==> src/rtl/sequential_divider_pkg.sv <==
// Shared definitions for the restoring sequential divider: state encoding
// and the iteration counter width helper.
package sequential_divider_pkg;

  localparam logic [1:0] ST_IDLE   = 2'd0;
  localparam logic [1:0] ST_DIVIDE = 2'd1;
  localparam logic [1:0] ST_DONE   = 2'd2;

  // Counter must hold WORD_LENGTH-1; never narrower than one bit.
  function automatic int cnt_width(input int w);
    return (w <= 2) ? 1 : $clog2(w);
  endfunction

endpackage

==> src/rtl/sequential_divider_div_step.sv <==
// One restoring-division iteration: trial subtract of the divisor from the
// shifted partial remainder, keeping the difference only when non-negative.
module div_step #(
  parameter int WORD_LENGTH = 8
) (
  input  logic [WORD_LENGTH:0]   rem_shifted,
  input  logic [WORD_LENGTH-1:0] divisor,
  output logic [WORD_LENGTH-1:0] rem_next,
  output logic                   q_bit
);

  logic [WORD_LENGTH:0] trial;

  // When the trial goes negative the shifted remainder is below the divisor,
  // so its top bit is zero and the low WORD_LENGTH bits lose nothing.
  assign trial    = rem_shifted - {1'b0, divisor};
  assign q_bit    = ~trial[WORD_LENGTH];
  assign rem_next = q_bit ? trial[WORD_LENGTH-1:0] : rem_shifted[WORD_LENGTH-1:0];

endmodule

==> src/rtl/sequential_divider.sv <==
// Restoring shift-and-subtract unsigned divider, one quotient bit per clock.
// Results hold from the done pulse until the next accepted start.
module sequential_divider
  import sequential_divider_pkg::*;
#(
  parameter int WORD_LENGTH = 8
) (
  input  logic                   clk,
  input  logic                   reset,
  input  logic                   start,
  input  logic [WORD_LENGTH-1:0] dividend,
  input  logic [WORD_LENGTH-1:0] divisor,
  output logic [WORD_LENGTH-1:0] quotient,
  output logic [WORD_LENGTH-1:0] remainder,
  output logic                   busy,
  output logic                   done,
  output logic                   div_by_zero
);

  localparam int CW = cnt_width(WORD_LENGTH);

  logic [1:0]             state;
  logic [WORD_LENGTH-1:0] rem_r;
  logic [WORD_LENGTH-1:0] quo_r;
  logic [WORD_LENGTH-1:0] div_r;
  logic [CW-1:0]          count;
  logic                   dbz_r;
  logic [WORD_LENGTH:0]   rem_shifted;
  logic [WORD_LENGTH-1:0] rem_next;
  logic                   q_bit;

  // The partial remainder never exceeds the divisor, so its stored width is
  // WORD_LENGTH; the extra bit only exists in the shifted trial value.
  assign rem_shifted = {rem_r, quo_r[WORD_LENGTH-1]};

  div_step #(.WORD_LENGTH(WORD_LENGTH)) u_step (
    .rem_shifted (rem_shifted),
    .divisor     (div_r),
    .rem_next    (rem_next),
    .q_bit       (q_bit)
  );

  always_ff @(posedge clk or posedge reset) begin
    if (reset) begin
      state <= ST_IDLE;
      rem_r <= '0;
      quo_r <= '0;
      div_r <= '0;
      count <= '0;
      dbz_r <= 1'b0;
    end else begin
      case (state)
        ST_IDLE: begin
          if (start) begin
            div_r <= divisor;
            if (divisor == '0) begin
              quo_r <= '1;
              rem_r <= dividend;
              dbz_r <= 1'b1;
              state <= ST_DONE;
            end else begin
              quo_r <= dividend;
              rem_r <= '0;
              count <= CW'(WORD_LENGTH - 1);
              dbz_r <= 1'b0;
              state <= ST_DIVIDE;
            end
          end
        end
        ST_DIVIDE: begin
          rem_r <= rem_next;
          quo_r <= {quo_r[WORD_LENGTH-2:0], q_bit};
          count <= count - CW'(1);
          if (count == '0) state <= ST_DONE;
        end
        ST_DONE: state <= ST_IDLE;
        default: state <= ST_IDLE;
      endcase
    end
  end

  assign quotient    = quo_r;
  assign remainder   = rem_r;
  assign busy        = (state != ST_IDLE);
  assign done        = (state == ST_DONE);
  assign div_by_zero = dbz_r;

endmodule

==> config.mk <==
export PLATFORM = asap7
export DESIGN_NAME = sequential_divider
export DESIGN_NICKNAME = d
export VERILOG_FILES = /design/src/rtl/sequential_divider_pkg.sv /design/src/rtl/sequential_divider_div_step.sv /design/src/rtl/sequential_divider.sv
export SDC_FILE = /design/constraint.sdc
export NUM_CORES = 1
export LEC_CHECK = 0
export ABC_AREA = 0
export BUFFER_PORTS_ARGS = -buffer_cell BUFx4_ASAP7_75t_R
export CAP_MARGIN = 20
export CORE_MARGIN = 1
export CORE_UTILIZATION = 52
export CORNER = BC
export CTS_CLUSTER_DIAMETER = 40
export DETAILED_ROUTE_END_ITERATION = 16
export GPL_ROUTABILITY_DRIVEN = 1
export PLACE_DENSITY = 0.75
export RECOVER_POWER = 50
export SLEW_MARGIN = 20
export SYNTH_ARGS = -nofsm -noshare
export SYNTH_HDL_FRONTEND = slang
export SYNTH_SLANG_ARGS = --single-unit
==> constraint.sdc <==
# times in ps, capacitances in fF
create_clock -name clk -period 580 [get_ports clk]
set_clock_uncertainty 20 [all_clocks]
set_input_delay 116 -clock clk [delete_from_list [all_inputs] [get_ports clk]]
set_output_delay 116 -clock clk [all_outputs]
set_load 2 [all_outputs]
* Word-level counts from Yosys, hierarchy flattened *
Cells that the tools add are included.

word-level totals
  register bits = 30
  input port bits = 19
  output and inout bits = 19
  word-level logic and storage cells = 38

cells by class
  $add $sub $neg = 2
  equal/unequal tests = 5
  multiplexer cells = 15
  bitwise gates (word level) = 1
  reduce and logical (&&, ||, !) cells = 9

operators with widths
  kind                                                                   number
  8-bit 2-to-1 mux                                                       5
  8-bit case mux with 2 select lines                                     2
  9-bit by 8-bit subtractor with 9-bit output                            1
  8-bit logical NOT                                                      1
  2-bit 2-to-1 mux                                                       3
  3-bit 2-to-1 mux                                                       2
  2-bit inequality test, second input constant                           3
  3-bit case mux with 2 select lines                                     1
  2-bit AND reduction                                                    3
  2-bit case mux with 2 select lines                                     1
  2-bit nonzero test                                                     2
  3-bit logical NOT                                                      1
  3-bit AND reduction                                                    1
  3-bit by 1-bit subtractor with 3-bit output, second input constant     1
  2-bit by 1-bit equality test with 1-bit output, second input constant  1
  2-bit equality test, second input constant                             1
  2-bit logical NOT                                                      1
  1-bit 2-to-1 mux                                                       1
  1-bit inverter                                                         1

* Depth between registers and ports, before layout *
Gate-level depths: netlist of the first run.

  word-level depth = 4
  gate-level depth with buffers = 9

* Modules after synthesis *
Synthesis of the first run repeated with hierarchy kept, for this count alone.

unflattened totals
  cell total of the unflattened synthesis = 226
  area, all modules = 30.428 um2

by module, submodules not included
  module              instances  cells an instance  area an instance (um2)  sequential area each (um2)
  sequential_divider  1          154                22.599                  11.372
  div_step            1          72                 7.829                   0.000

* Worst setup path after synthesis of the first run *
No wires, ideal clock.

  path kind = flip-flop to flip-flop
  start point = reg div_r[0]
  end point = reg rem_r[4] (netlist: remainder[4])
  data arrival time = 254.1 ps
  data required time = 545.3 ps
  slack = 291.1 ps
  stages on the path, launching flop included = 10
  buffers on the path = 0
  path through = DFFASRHQNx1 -> INVx1 -> AND2x2 -> FAx1 -> MAJx2 -> OA211x2 -> OR4x2 -> NAND3x2 -> AND4x1 -> OA31x2

between the ends
  longest elaborated chain between the ends = 3

RTL lines
  what                                         line                               text
  start: declaration                           sequential_divider.sv:25           logic [WORD_LENGTH-1:0] div_r;
  start signal: assignment                     sequential_divider.sv:55           div_r <= divisor;
  9-bit by 8-bit subtractor with 9-bit output  sequential_divider_div_step.sv:16  assign trial = rem_shifted - {1'b0, divisor};
  8-bit 2-to-1 mux                             sequential_divider_div_step.sv:18  assign rem_next = q_bit ? trial[WORD_LENGTH-1:0] : rem_shifted[WORD_LENGTH-1:0];
  8-bit case mux with 2 select lines           sequential_divider.sv:52           case (state)
  end signal: assignment                       sequential_divider.sv:58           rem_r <= dividend;
  end signal: assignment                       sequential_divider.sv:71           rem_r <= rem_next;
  end: declaration                             sequential_divider.sv:23           logic [WORD_LENGTH-1:0] rem_r;

Every way passes these cells.
A chain may end at the register's enable or synchronous reset.

* Worst setup path after layout of the first run *
Same ends and word-level chain as after synthesis.

==> results.cfg, run 1 <==
[status]
status = complete, no violations

[worst_setup_path]
crit_chain = INVx1 -> AND2x2 -> FAx1 -> MAJx2 -> OA211x2 -> OR4x2 -> NAND3x2 -> AND4x1 -> OA31x2
critPathMaxStageDelay_ps = 51
arrival_ps = 315
path_delay_family = simple AND/OR/NAND/NOR gates
critPathSlowestCell = DFFASRHQNx1
worst-path-buf-inv = 1
r2r_cells = 9
cp.depth = 9
end_kind = flop
worstSetupPathType = reg2reg
cp_max_fo = 9
crit_required_ps = 583
cp-start-kind = flop

[synthesis]
yosysWarnings = 1
synth-seq-cells = 30
synth_top_area_cell = DFFASRHQNx1
ys_seq_area_share_pct = 36.62
synth_top_area_share_pct = 36.62
ys.flop_type = DFFASRHQNx1
avgSynthCellArea_sq_um = 0.1374
synth.area.top_cells = DFFASRHQNx1 (37%), AO21x1 (6.8%), OA21x2 (5.6%), NAND2x1 (3.9%), INVx1 (3.5%)
synth_area_sq_um = 31.06
synthCells = 226
synth_cell_types = 39
synthArstFlopShare_pct = 100.0

[grt]
top_usage_layer = M2
grt_max_degree = 31
grt_overflow_total = 0
m3_usage_pct = 17.25
grt_pass1_vias = 2229
use_m2_pct = 19.22
track_usage_pct = 8.582
globalRoutem4Util_pct = 2.615
grt_pass1_wl_um = 1053

[placed_design]
place_area_sq_um = 37.00
dp_hpwl_um = 489.8
routabilityCongestion = 0.5710
dp_slack_ps = 265.9
io_buffer_count = 37

[route]
drc = 0
wl_m2_um = 236
avgViaCountPerCell = 6.916
dr.pass1.iters = 3
wl_m4_um = 63
routed_wl_um = 642
ant_nets = 0
vias = 2393
routedWlPerCell_um = 1.855
drt-initial-drc-count = 50
dr_wl_m3_um = 320

[sta]
setup_violations = 0
period_minus_slack_ps = 311.3
fmax_mhz = 3212
setup_tns_ps = 0
fin_crit_sh_pct = 53.67
rsz0062_at_grt = false
timing_hold_violations_final = 0
slew_headroom_pct = 41.20
layout_setup_ws_ps = 268.7
worstMarginPinSlew_ps = 188.2
finalMaxSlewViolations = 0

[clock_tree]
clockBufferDepth = 2
clockRootBuffer = BUFx2
numCtsBuffers = 5
clkSinkCount = 30
clock_latency_ps = 37
ctsHtreeMaxLevel = 2
cts_tree = done
clkTransAtPathRegs_ps = 22
ctsResizeCount = 0
ctsHoldBuffers = 0
post-cts-setup-buffers = 0

[pwr]
combPwrFrac_pct = 69.0
p_leak_nw = 19.62
peakVddDrop_uv = 3225
p_sw_mw = 0.3072
p_per_area_mw_per_mm2 = 19850
p_int_mw = 0.4396
clockPowerShare_pct = 6.4
p_sw_share_pct = 41.13
p_seq_share_pct = 24.6

[final_layout]
synthToLayoutAreaGrowth_pct = 21.13
final_cell_mix = BUFx4 (37), DFFASRHQNx1 (30), TIEHIx1 (30), INVx1 (25), AO21x1 (24)
n_antenna_cell = 0
drive_gt1_share_pct = 39.66
final_common_cell = BUFx4
fin_nets = 310
fin_area_sq_um = 37.62

[worst_hold_path]
min_path_type = reg2reg
whs_path_depth = 2

[floorplan]
fp.dieW_um = 9.727
dieArea_sq_um = 94.61
initial_core_util_pct = 53.57
row_count = 28
die_h_um = 9.727
core_area_sq_um = 57.97
io_pins = 38

[flow_run]
max_cap_viol_count = 0
-- synth_stat cells, drive strengths merged (4+ instances only) --
library cell,n
OR2,7
OR3,11
NAND2,14
AOI211,4
AND4,5
INV,30
XNOR2,7
OA211,9
AND2,11
MAJ,5
BUF,9
DFFASRHQN,30
OAI21,4
OA21,17
AND3,7
AO21,24
-- worst reg2reg max path, delay by kind of cell (launching register included) --
| kind | cells | stage delay [ps] |
|---|---|---|
| simple gates | 4 | 118 |
| flops | 1 | 51 |
| fa+ha+maj | 2 | 47 |
| compound gates | 2 | 49 |
| buf+inv | 1 | 13 |
-- final timing paths --
kind,startpoint,endpoint,slack (ps)
min in group asynchronous,reset,div_r[7],109
max,div_r[0],remainder[4],269
max in group asynchronous,reset,remainder[4],401
min reg2reg,quotient[4],quotient[4],30
min,quotient[4],quotient[4],30
max reg2reg,div_r[0],remainder[4],269
-- flip-flops by register name, indices dropped and copies added (netlist names) --
name / count
div_r: 8
quotient: 8
remainder: 8
count: 3
state: 2
div_by_zero: 1
-- layer usage --
layer | vias up | share of wire, %
M1 | 882 | -
M2 | 1319 | 37
M3 | 165 | 50
M4 | 27 | 9.8
M5 | 0 | 3.3
M6 | 0 | 0
M7 | - | 0
-- kinds of logic (layout without fill, tap and decap cells) --
| kind of cell | after synthesis | after routing | synth area share [%] |
|---|---|---|---|
| compound gates | 75 | 75 | 28.45 |
| xor+xnor | 10 | 10 | 5.258 |
| fa+ha+maj | 6 | 6 | 2.770 |
| buf+inv | 39 | 74 | 6.808 |
| flops | 30 | 30 | 36.62 |
| other cells | 1 | 30 | 0.1408 |
| simple gates | 65 | 65 | 19.95 |
-- power groups by stage --
stage / Sequential, mW / Clock, mW / Combinational (mW)
after global routing: 0.187 / 0.0503 / 0.534
after global placement: 0.186 / 0 / 0.509
after detailed placement: 0.187 / 0 / 0.512
final: 0.184 / 0.0478 / 0.515
after CTS: 0.184 / 0.0482 / 0.513
after floorplan: 0.177 / 0 / 0.445
-- layout make-up --
class | instances | area, sq um
fill | 327 | 20.35
multi-input combinational | 156 | 17.53
sequential | 30 | 11.37
timing repair buffer | 37 | 3.776
tap | 56 | 1.633
inverter | 30 | 1.385
tie | 30 | 1.312
clock buffer | 6 | 0.5395
clock inverter | 1 | 0.07290
-- metrics by stage --
| stage | instances | util, % | hold WS [ps] | power [mW] |
|---|---|---|---|---|
| 3_5_place_dp | 339 | 63.83 | 29.62 | 0.6986 |
| 5_1_grt | 346 | 64.89 | 31.92 | 0.7715 |
| 2_1_floorplan | 255 | - | 30.38 | 0.6216 |
| 3_3_place_gp | 339 | 63.83 | 30.20 | 0.6948 |
| 6_report | 346 | 64.89 | 30.25 | 0.7467 |
| 4_1_cts | 346 | 64.89 | 30.26 | 0.7450 |
Power figures use the tool's default switching activity.
==> inputs of run 2 (changes only) <==
PLACE_DENSITY = 0.78   (was 0.75)
clock period = 272 ps   (was 580 ps; I/O delays follow)
==> run 2 against run 1 <==
Compared with the run above: the run now ends with negative setup slack unresolved; fmax rose by 9.6%; cell area up 6.8%; sequential cell count is the same; worst hold slack got worse by 16 ps; non-clock buffer count increased by 28; register-to-register slack worse by 280 ps; setup slack worse by 280 ps; die area unchanged.
==> results.cfg, run 2 (same netlist as run 1, synthesis figures left out) <==
[sta]
worstMarginPinSlew_ps = 110.6
setup_violations = 9
timing_hold_violations_final = 0
setup_tns_ps = -59.00
period_minus_slack_ps = 284.1
layout_setup_ws_ps = -12.10
hold_slack_ps = 14.68
fmax_mhz = 3520
finalMaxSlewViolations = 0
slew_headroom_pct = 65.43
rsz0062_at_grt = true
fin_crit_sh_pct = 104.4

[worst_setup_path]
r2r_cells = 9
end_kind = flop
cp_max_fo = 8
rrSetupSlack_ps = -12
crit_required_ps = 277
arrival_ps = 289
cp-start-kind = flop
r2r-start = div_r[0]
r2r-end = remainder[4]
worstSetupPathType = reg2reg

[clock_tree]
clockRootBuffer = BUFx2
clkSinkCount = 30
clock_latency_ps = 38
numCtsBuffers = 5
cts_tree = done
clockBufferDepth = 2
ctsHtreeMaxLevel = 2
ctsHoldBuffers = 0
clkTransAtPathRegs_ps = 23

[route]
routed_wl_um = 678
avgViaCountPerCell = 6.680
dr.pass1.iters = 3
drt-initial-drc-count = 35
drc = 0
ant_nets = 0
routedWlPerCell_um = 1.808
vias = 2505

[floorplan]
io_pins = 38
fp.dieW_um = 9.727
core_area_sq_um = 57.97
row_count = 28
die_h_um = 9.727
initial_core_util_pct = 53.57
dieArea_sq_um = 94.61

[placed_design]
dp_hpwl_um = 509
dp_slack_ps = -7.626
place_area_sq_um = 38.84
routabilityCongestion = 0.5502
io_buffer_count = 37
placed_cells = 360

[final_layout]
synthToLayoutAreaGrowth_pct = 29.39
n_antenna_cell = 0
drive_gt1_share_pct = 45.45
final_cell_mix = BUFx4 (37), DFFASRHQNx1 (30), TIEHIx1 (30), INVx1 (25)
final_common_cell = BUFx4
final_cells = 375
postLayoutCoreUtil_pct = 69.32
fin_nets = 338
fin_area_sq_um = 40.18

[grt]
grt_overflow_total = 0
grt_pass1_vias = 2235
grt_pass1_wl_um = 1058
grt_max_degree = 31
track_usage_pct = 8.676

[worst_hold_path]
min_path_type = in2reg
hp-start = divisor[2]
min_to = div_r[2]
whs_path_depth = 2

[pwr]
totalPowerFinal_mw = 1.751
p_per_area_mw_per_mm2 = 43570
peakVddDrop_uv = 8978
p_leak_nw = 21.91

[status]
status = finished, violations left
violations = negative setup slack

[flow_run]
max_cap_viol_count = 0
[run 2: cell types whose count changed in the layout (fill, tap and decap cells not counted), sizes merged]
cell	before	now
BUF	43	72
[run 2: repair_timing]
action                                  4_1_cts  5_1_grt
endpoints found under the setup margin        9        9
pin swaps                                     2        4
resized for setup                             0        3
setup buffers                                 2        5
[run 2: per-layer routing]
layer	global-route usage, %	wire, um	part of all wire [%]	vias up
M7	0	0	0	-
M6	0	0	0	0
M5	3.430	29	4.3	0
M4	2.067	57	8.4	37
M3	17.41	348	51	169
M2	19.30	242	36	1361
M1	-	-	-	938
[run 2: cell type report]
class / instances / area, sq um
Clock buffer: 7 / 0.5103
Clock inverter: 1 / 0.07290
Fill cell: 318 / 17.79
Inverter: 30 / 1.385
Multi-Input combinational cell: 156 / 17.58
Sequential cell: 30 / 11.37
Tap cell: 56 / 1.633
Tie cell: 30 / 1.312
Timing Repair Buffer: 65 / 6.313
[run 2: how the worst max path moves through the flow]
stage | cells past startpoint | from | to
6_report | 9 | div_r[0] | remainder[4]
5_1_grt | 9 | div_r[0] | remainder[4]
4_1_cts | 9 | div_r[0] | remainder[3]
3_5_place_dp | 9 | div_r[0] | remainder[3]
3_3_place_gp | 9 | div_r[0] | remainder[3]
2_1_floorplan | 9 | div_r[0] | remainder[4]
[run 2: power by group]
group	switching, mW	internal [mW]
registers	0.0738	0.295
logic	0.564	0.723
clock network	0.0599	0.0360
total	0.697	1.05
[run 2: critical path, cell delays in order (launching register included)]
cell         delay, ps
DFFASRHQNx1         47
INVx1               13
AND2x2              18
FAx1                16
MAJx2               24
OA211x2             25
OR4x2               38
NAND3x2             22
AND4x1              28
OA31x2              20
==> inputs of run 3 (changes only) <==
SYNTH_HIERARCHICAL = 1   (was not set)
SYNTH_MINIMUM_KEEP_SIZE = 0   (was not set)
==> run 3 against run 2 <==
Compared with the run above: the flow still finishes with violations (negative setup slack); area after synthesis fell by 2.0%; non-clock buffer count fell by 2; worst hold slack better by 1.5 ps; combinational power up 4%; global-route usage grew 0.17 points; power rose by 1.8%; register-to-register slack got worse by 9 ps; first-iteration DRC count is 77% higher; clock power grew 0.5%; core utilization shrank 1.0 points; clock-buffer cell count down 1; largest power group unchanged.
==> results.cfg, run 3 <==
[synthesis]
synth_top_area_share_pct = 37.37
avgSynthCellArea_sq_um = 0.1346
synth_area_sq_um = 30.43
synth_top_area_cell = DFFASRHQNx1
synthTopCellsByCount = INVx1 (42), OA21x2 (31), DFFASRHQNx1 (30)
ys_seq_area_share_pct = 37.37
synth.area.top_cells = DFFASRHQNx1 (37%), OA21x2 (10%), INVx1 (6.0%), XNOR2x2 (5.8%), AO221x1 (5.3%)
yosysWarnings = 33
synthCells = 226
synthArstFlopShare_pct = 100.0
ys.flop_type = DFFASRHQNx1
synth-seq-cells = 30
yosysMostFrequentCell = INVx1
synth_cell_types = 35

[placed_design]
placed_cells = 363
place_area_sq_um = 38.62
dp_hpwl_um = 485.3
io_buffer_count = 37
routabilityCongestion = 0.5406

[final_layout]
final_cells = 371
synthToLayoutAreaGrowth_pct = 29.23
multi_input_area_sq_um = 16.37
fin_nets = 337
layout.area.seq_sq_um = 11.37
fillers = 325
final_cell_mix = INVx1 (40), BUFx4 (37), OA21x2 (31), DFFASRHQNx1 (30), TIEHIx1 (30)
final_common_cell = INVx1
n_antenna_cell = 0
fin_area_sq_um = 39.32
drive_gt1_share_pct = 42.86

[route]
vias = 2461
dr.pass1.iters = 4
avgViaCountPerCell = 6.633
drt-initial-drc-count = 62
wl_m2_um = 227
wl_m4_um = 76
drc = 0
ant_nets = 0
routed_wl_um = 630
routedWlPerCell_um = 1.698
dr_wl_m3_um = 305
highest_layer = M5

[grt]
grt_max_degree = 31
grt_pass1_wl_um = 1019
grt_overflow_total = 0
track_usage_pct = 8.850
grt_pass1_vias = 2261

[sta]
rsz0062_at_grt = true
finalMaxSlewViolations = 0
fmax_mhz = 3414
fin_crit_sh_pct = 107.7
slew_headroom_pct = 68.81
timing_hold_violations_final = 0
worstMarginPinSlew_ps = 99.79
period_minus_slack_ps = 292.9
layout_setup_ws_ps = -20.89
setup_violations = 8

[floorplan]
initial_core_util_pct = 52.86
core_area_sq_um = 57.56
dieArea_sq_um = 93.10
row_count = 28
die_h_um = 9.649
fp.dieW_um = 9.649
io_pins = 38

[worst_setup_path]
cp.depth = 13
path_delay_family = compound AO/OA/AOI/OAI gates
worst-path-buf-inv = 3
crit_required_ps = 276
arrival_ps = 297
crit_chain = INVx2 -> INVx2 -> AND2x4 -> FAx1 -> INVx1 -> FAx1 -> AO21x1 -> AO221x1 -> AND3x1 -> OA211x2 -> XNOR2x1 -> AO221x1 -> OA21x2
critPathMaxStageDelay_ps = 45
worstSetupPathType = reg2reg
critPathSlowestCell = DFFASRHQNx1
r2r_cells = 13
cp-start-kind = flop
end_kind = flop
cp_max_fo = 2

[clock_tree]
cts_tree = done
clockBufferDepth = 2
clock_latency_ps = 37
clkSinkCount = 30
ctsHtreeMaxLevel = 2
clockRootBuffer = BUFx2
clkTransAtPathRegs_ps = 20
numCtsBuffers = 5

[flow_run]
max_cap_viol_count = 0

[status]
violations = negative setup slack
status = finished, violations left

[worst_hold_path]
whs_path_depth = 2
min_path_type = in2reg

[pwr]
peakVddDrop_uv = 8402
p_leak_nw = 20.70
p_per_area_mw_per_mm2 = 45310
==> run 3: cell families after synthesis <==
kind of cell | after synthesis | synth area share, %
AOI/OAI and AO/OA | 84 | 31.19
buffers and inverters | 52 | 8.864
and+or+nand+nor | 41 | 12.89
DFF | 30 | 37.37
xor gates and xnor gates | 13 | 6.900
adders and majority gates | 5 | 2.635
other | 1 | 0.1437
==> run 3: worst register-to-register path, stage delays in order (launching register included) <==
cell         delay [ps]
DFFASRHQNx1          45
INVx2                10
INVx2                 7
AND2x4               15
FAx1                 18
INVx1                13
FAx1                 21
AO21x1               17
AO221x1              22
AND3x1               19
OA211x2              21
XNOR2x1              15
AO221x1              22
OA21x2               16
==> run 3: timing repair <==
action                     4_1_cts  5_1_grt
resized for setup                1        0
setup buffers                    2        0
pin swaps                        8        0
setup endpoints to repair        8        8
hold buffers                     0        0
==> run 3: final cells by class <==
cell class	instances	area share, %
tie cells	30	3.337
flip-flops and latches	30	28.92
inverters	43	4.931
clock buffers	6	1.372
well taps	56	4.153
multi-input cells	143	41.64
repair buffers	63	15.65
==> run 3: worst paths after layout <==
| kind | endpoint | slack, ps | startpoint |
|---|---|---|---|
| max | remainder[7] | -21 | quotient[7] |
| min | div_r[0] | 16 | divisor[0] |
| max reg2reg | remainder[7] | -21 | quotient[7] |
| min reg2reg | count[2] | 24 | count[2] |
| max in group asynchronous | remainder[2] | 176 | reset |
| min in group asynchronous | count[0] | 31 | reset |
==> run 3: routing by layer <==
layer	GRT usage [%]	vias up
M1	-	931
M2	20.02	1325
M3	17.11	180
M4	3.084	25
M5	3.169	0
M6	0	0
M7	0	-
==> run 3: power breakdown <==
group          leakage [nW]  total [mW]  switching [mW]  internal, mW
registers              3.60       0.350          0.0442         0.306
clock network         0.370      0.0963          0.0550        0.0413
logic                  16.7        1.34           0.551         0.785
==> run 3: stage by stage <==
step | setup slack, ps | util [%] | total power, mW | setup TNS (ps) | hold slack (ps)
3_5_place_dp | -18.52 | 67.10 | 1.670 | -82.47 | 24.01
5_1_grt | -27.64 | 68.31 | 1.841 | -170.9 | 13.85
2_1_floorplan | -27.34 | - | 1.381 | -71.82 | 21.75
6_report | -20.89 | 68.31 | 1.782 | -118.1 | 16.19
3_3_place_gp | -13.88 | 67.10 | 1.657 | -64.07 | 23.23
4_1_cts | -20.88 | 68.44 | 1.783 | -116.7 | 15.49
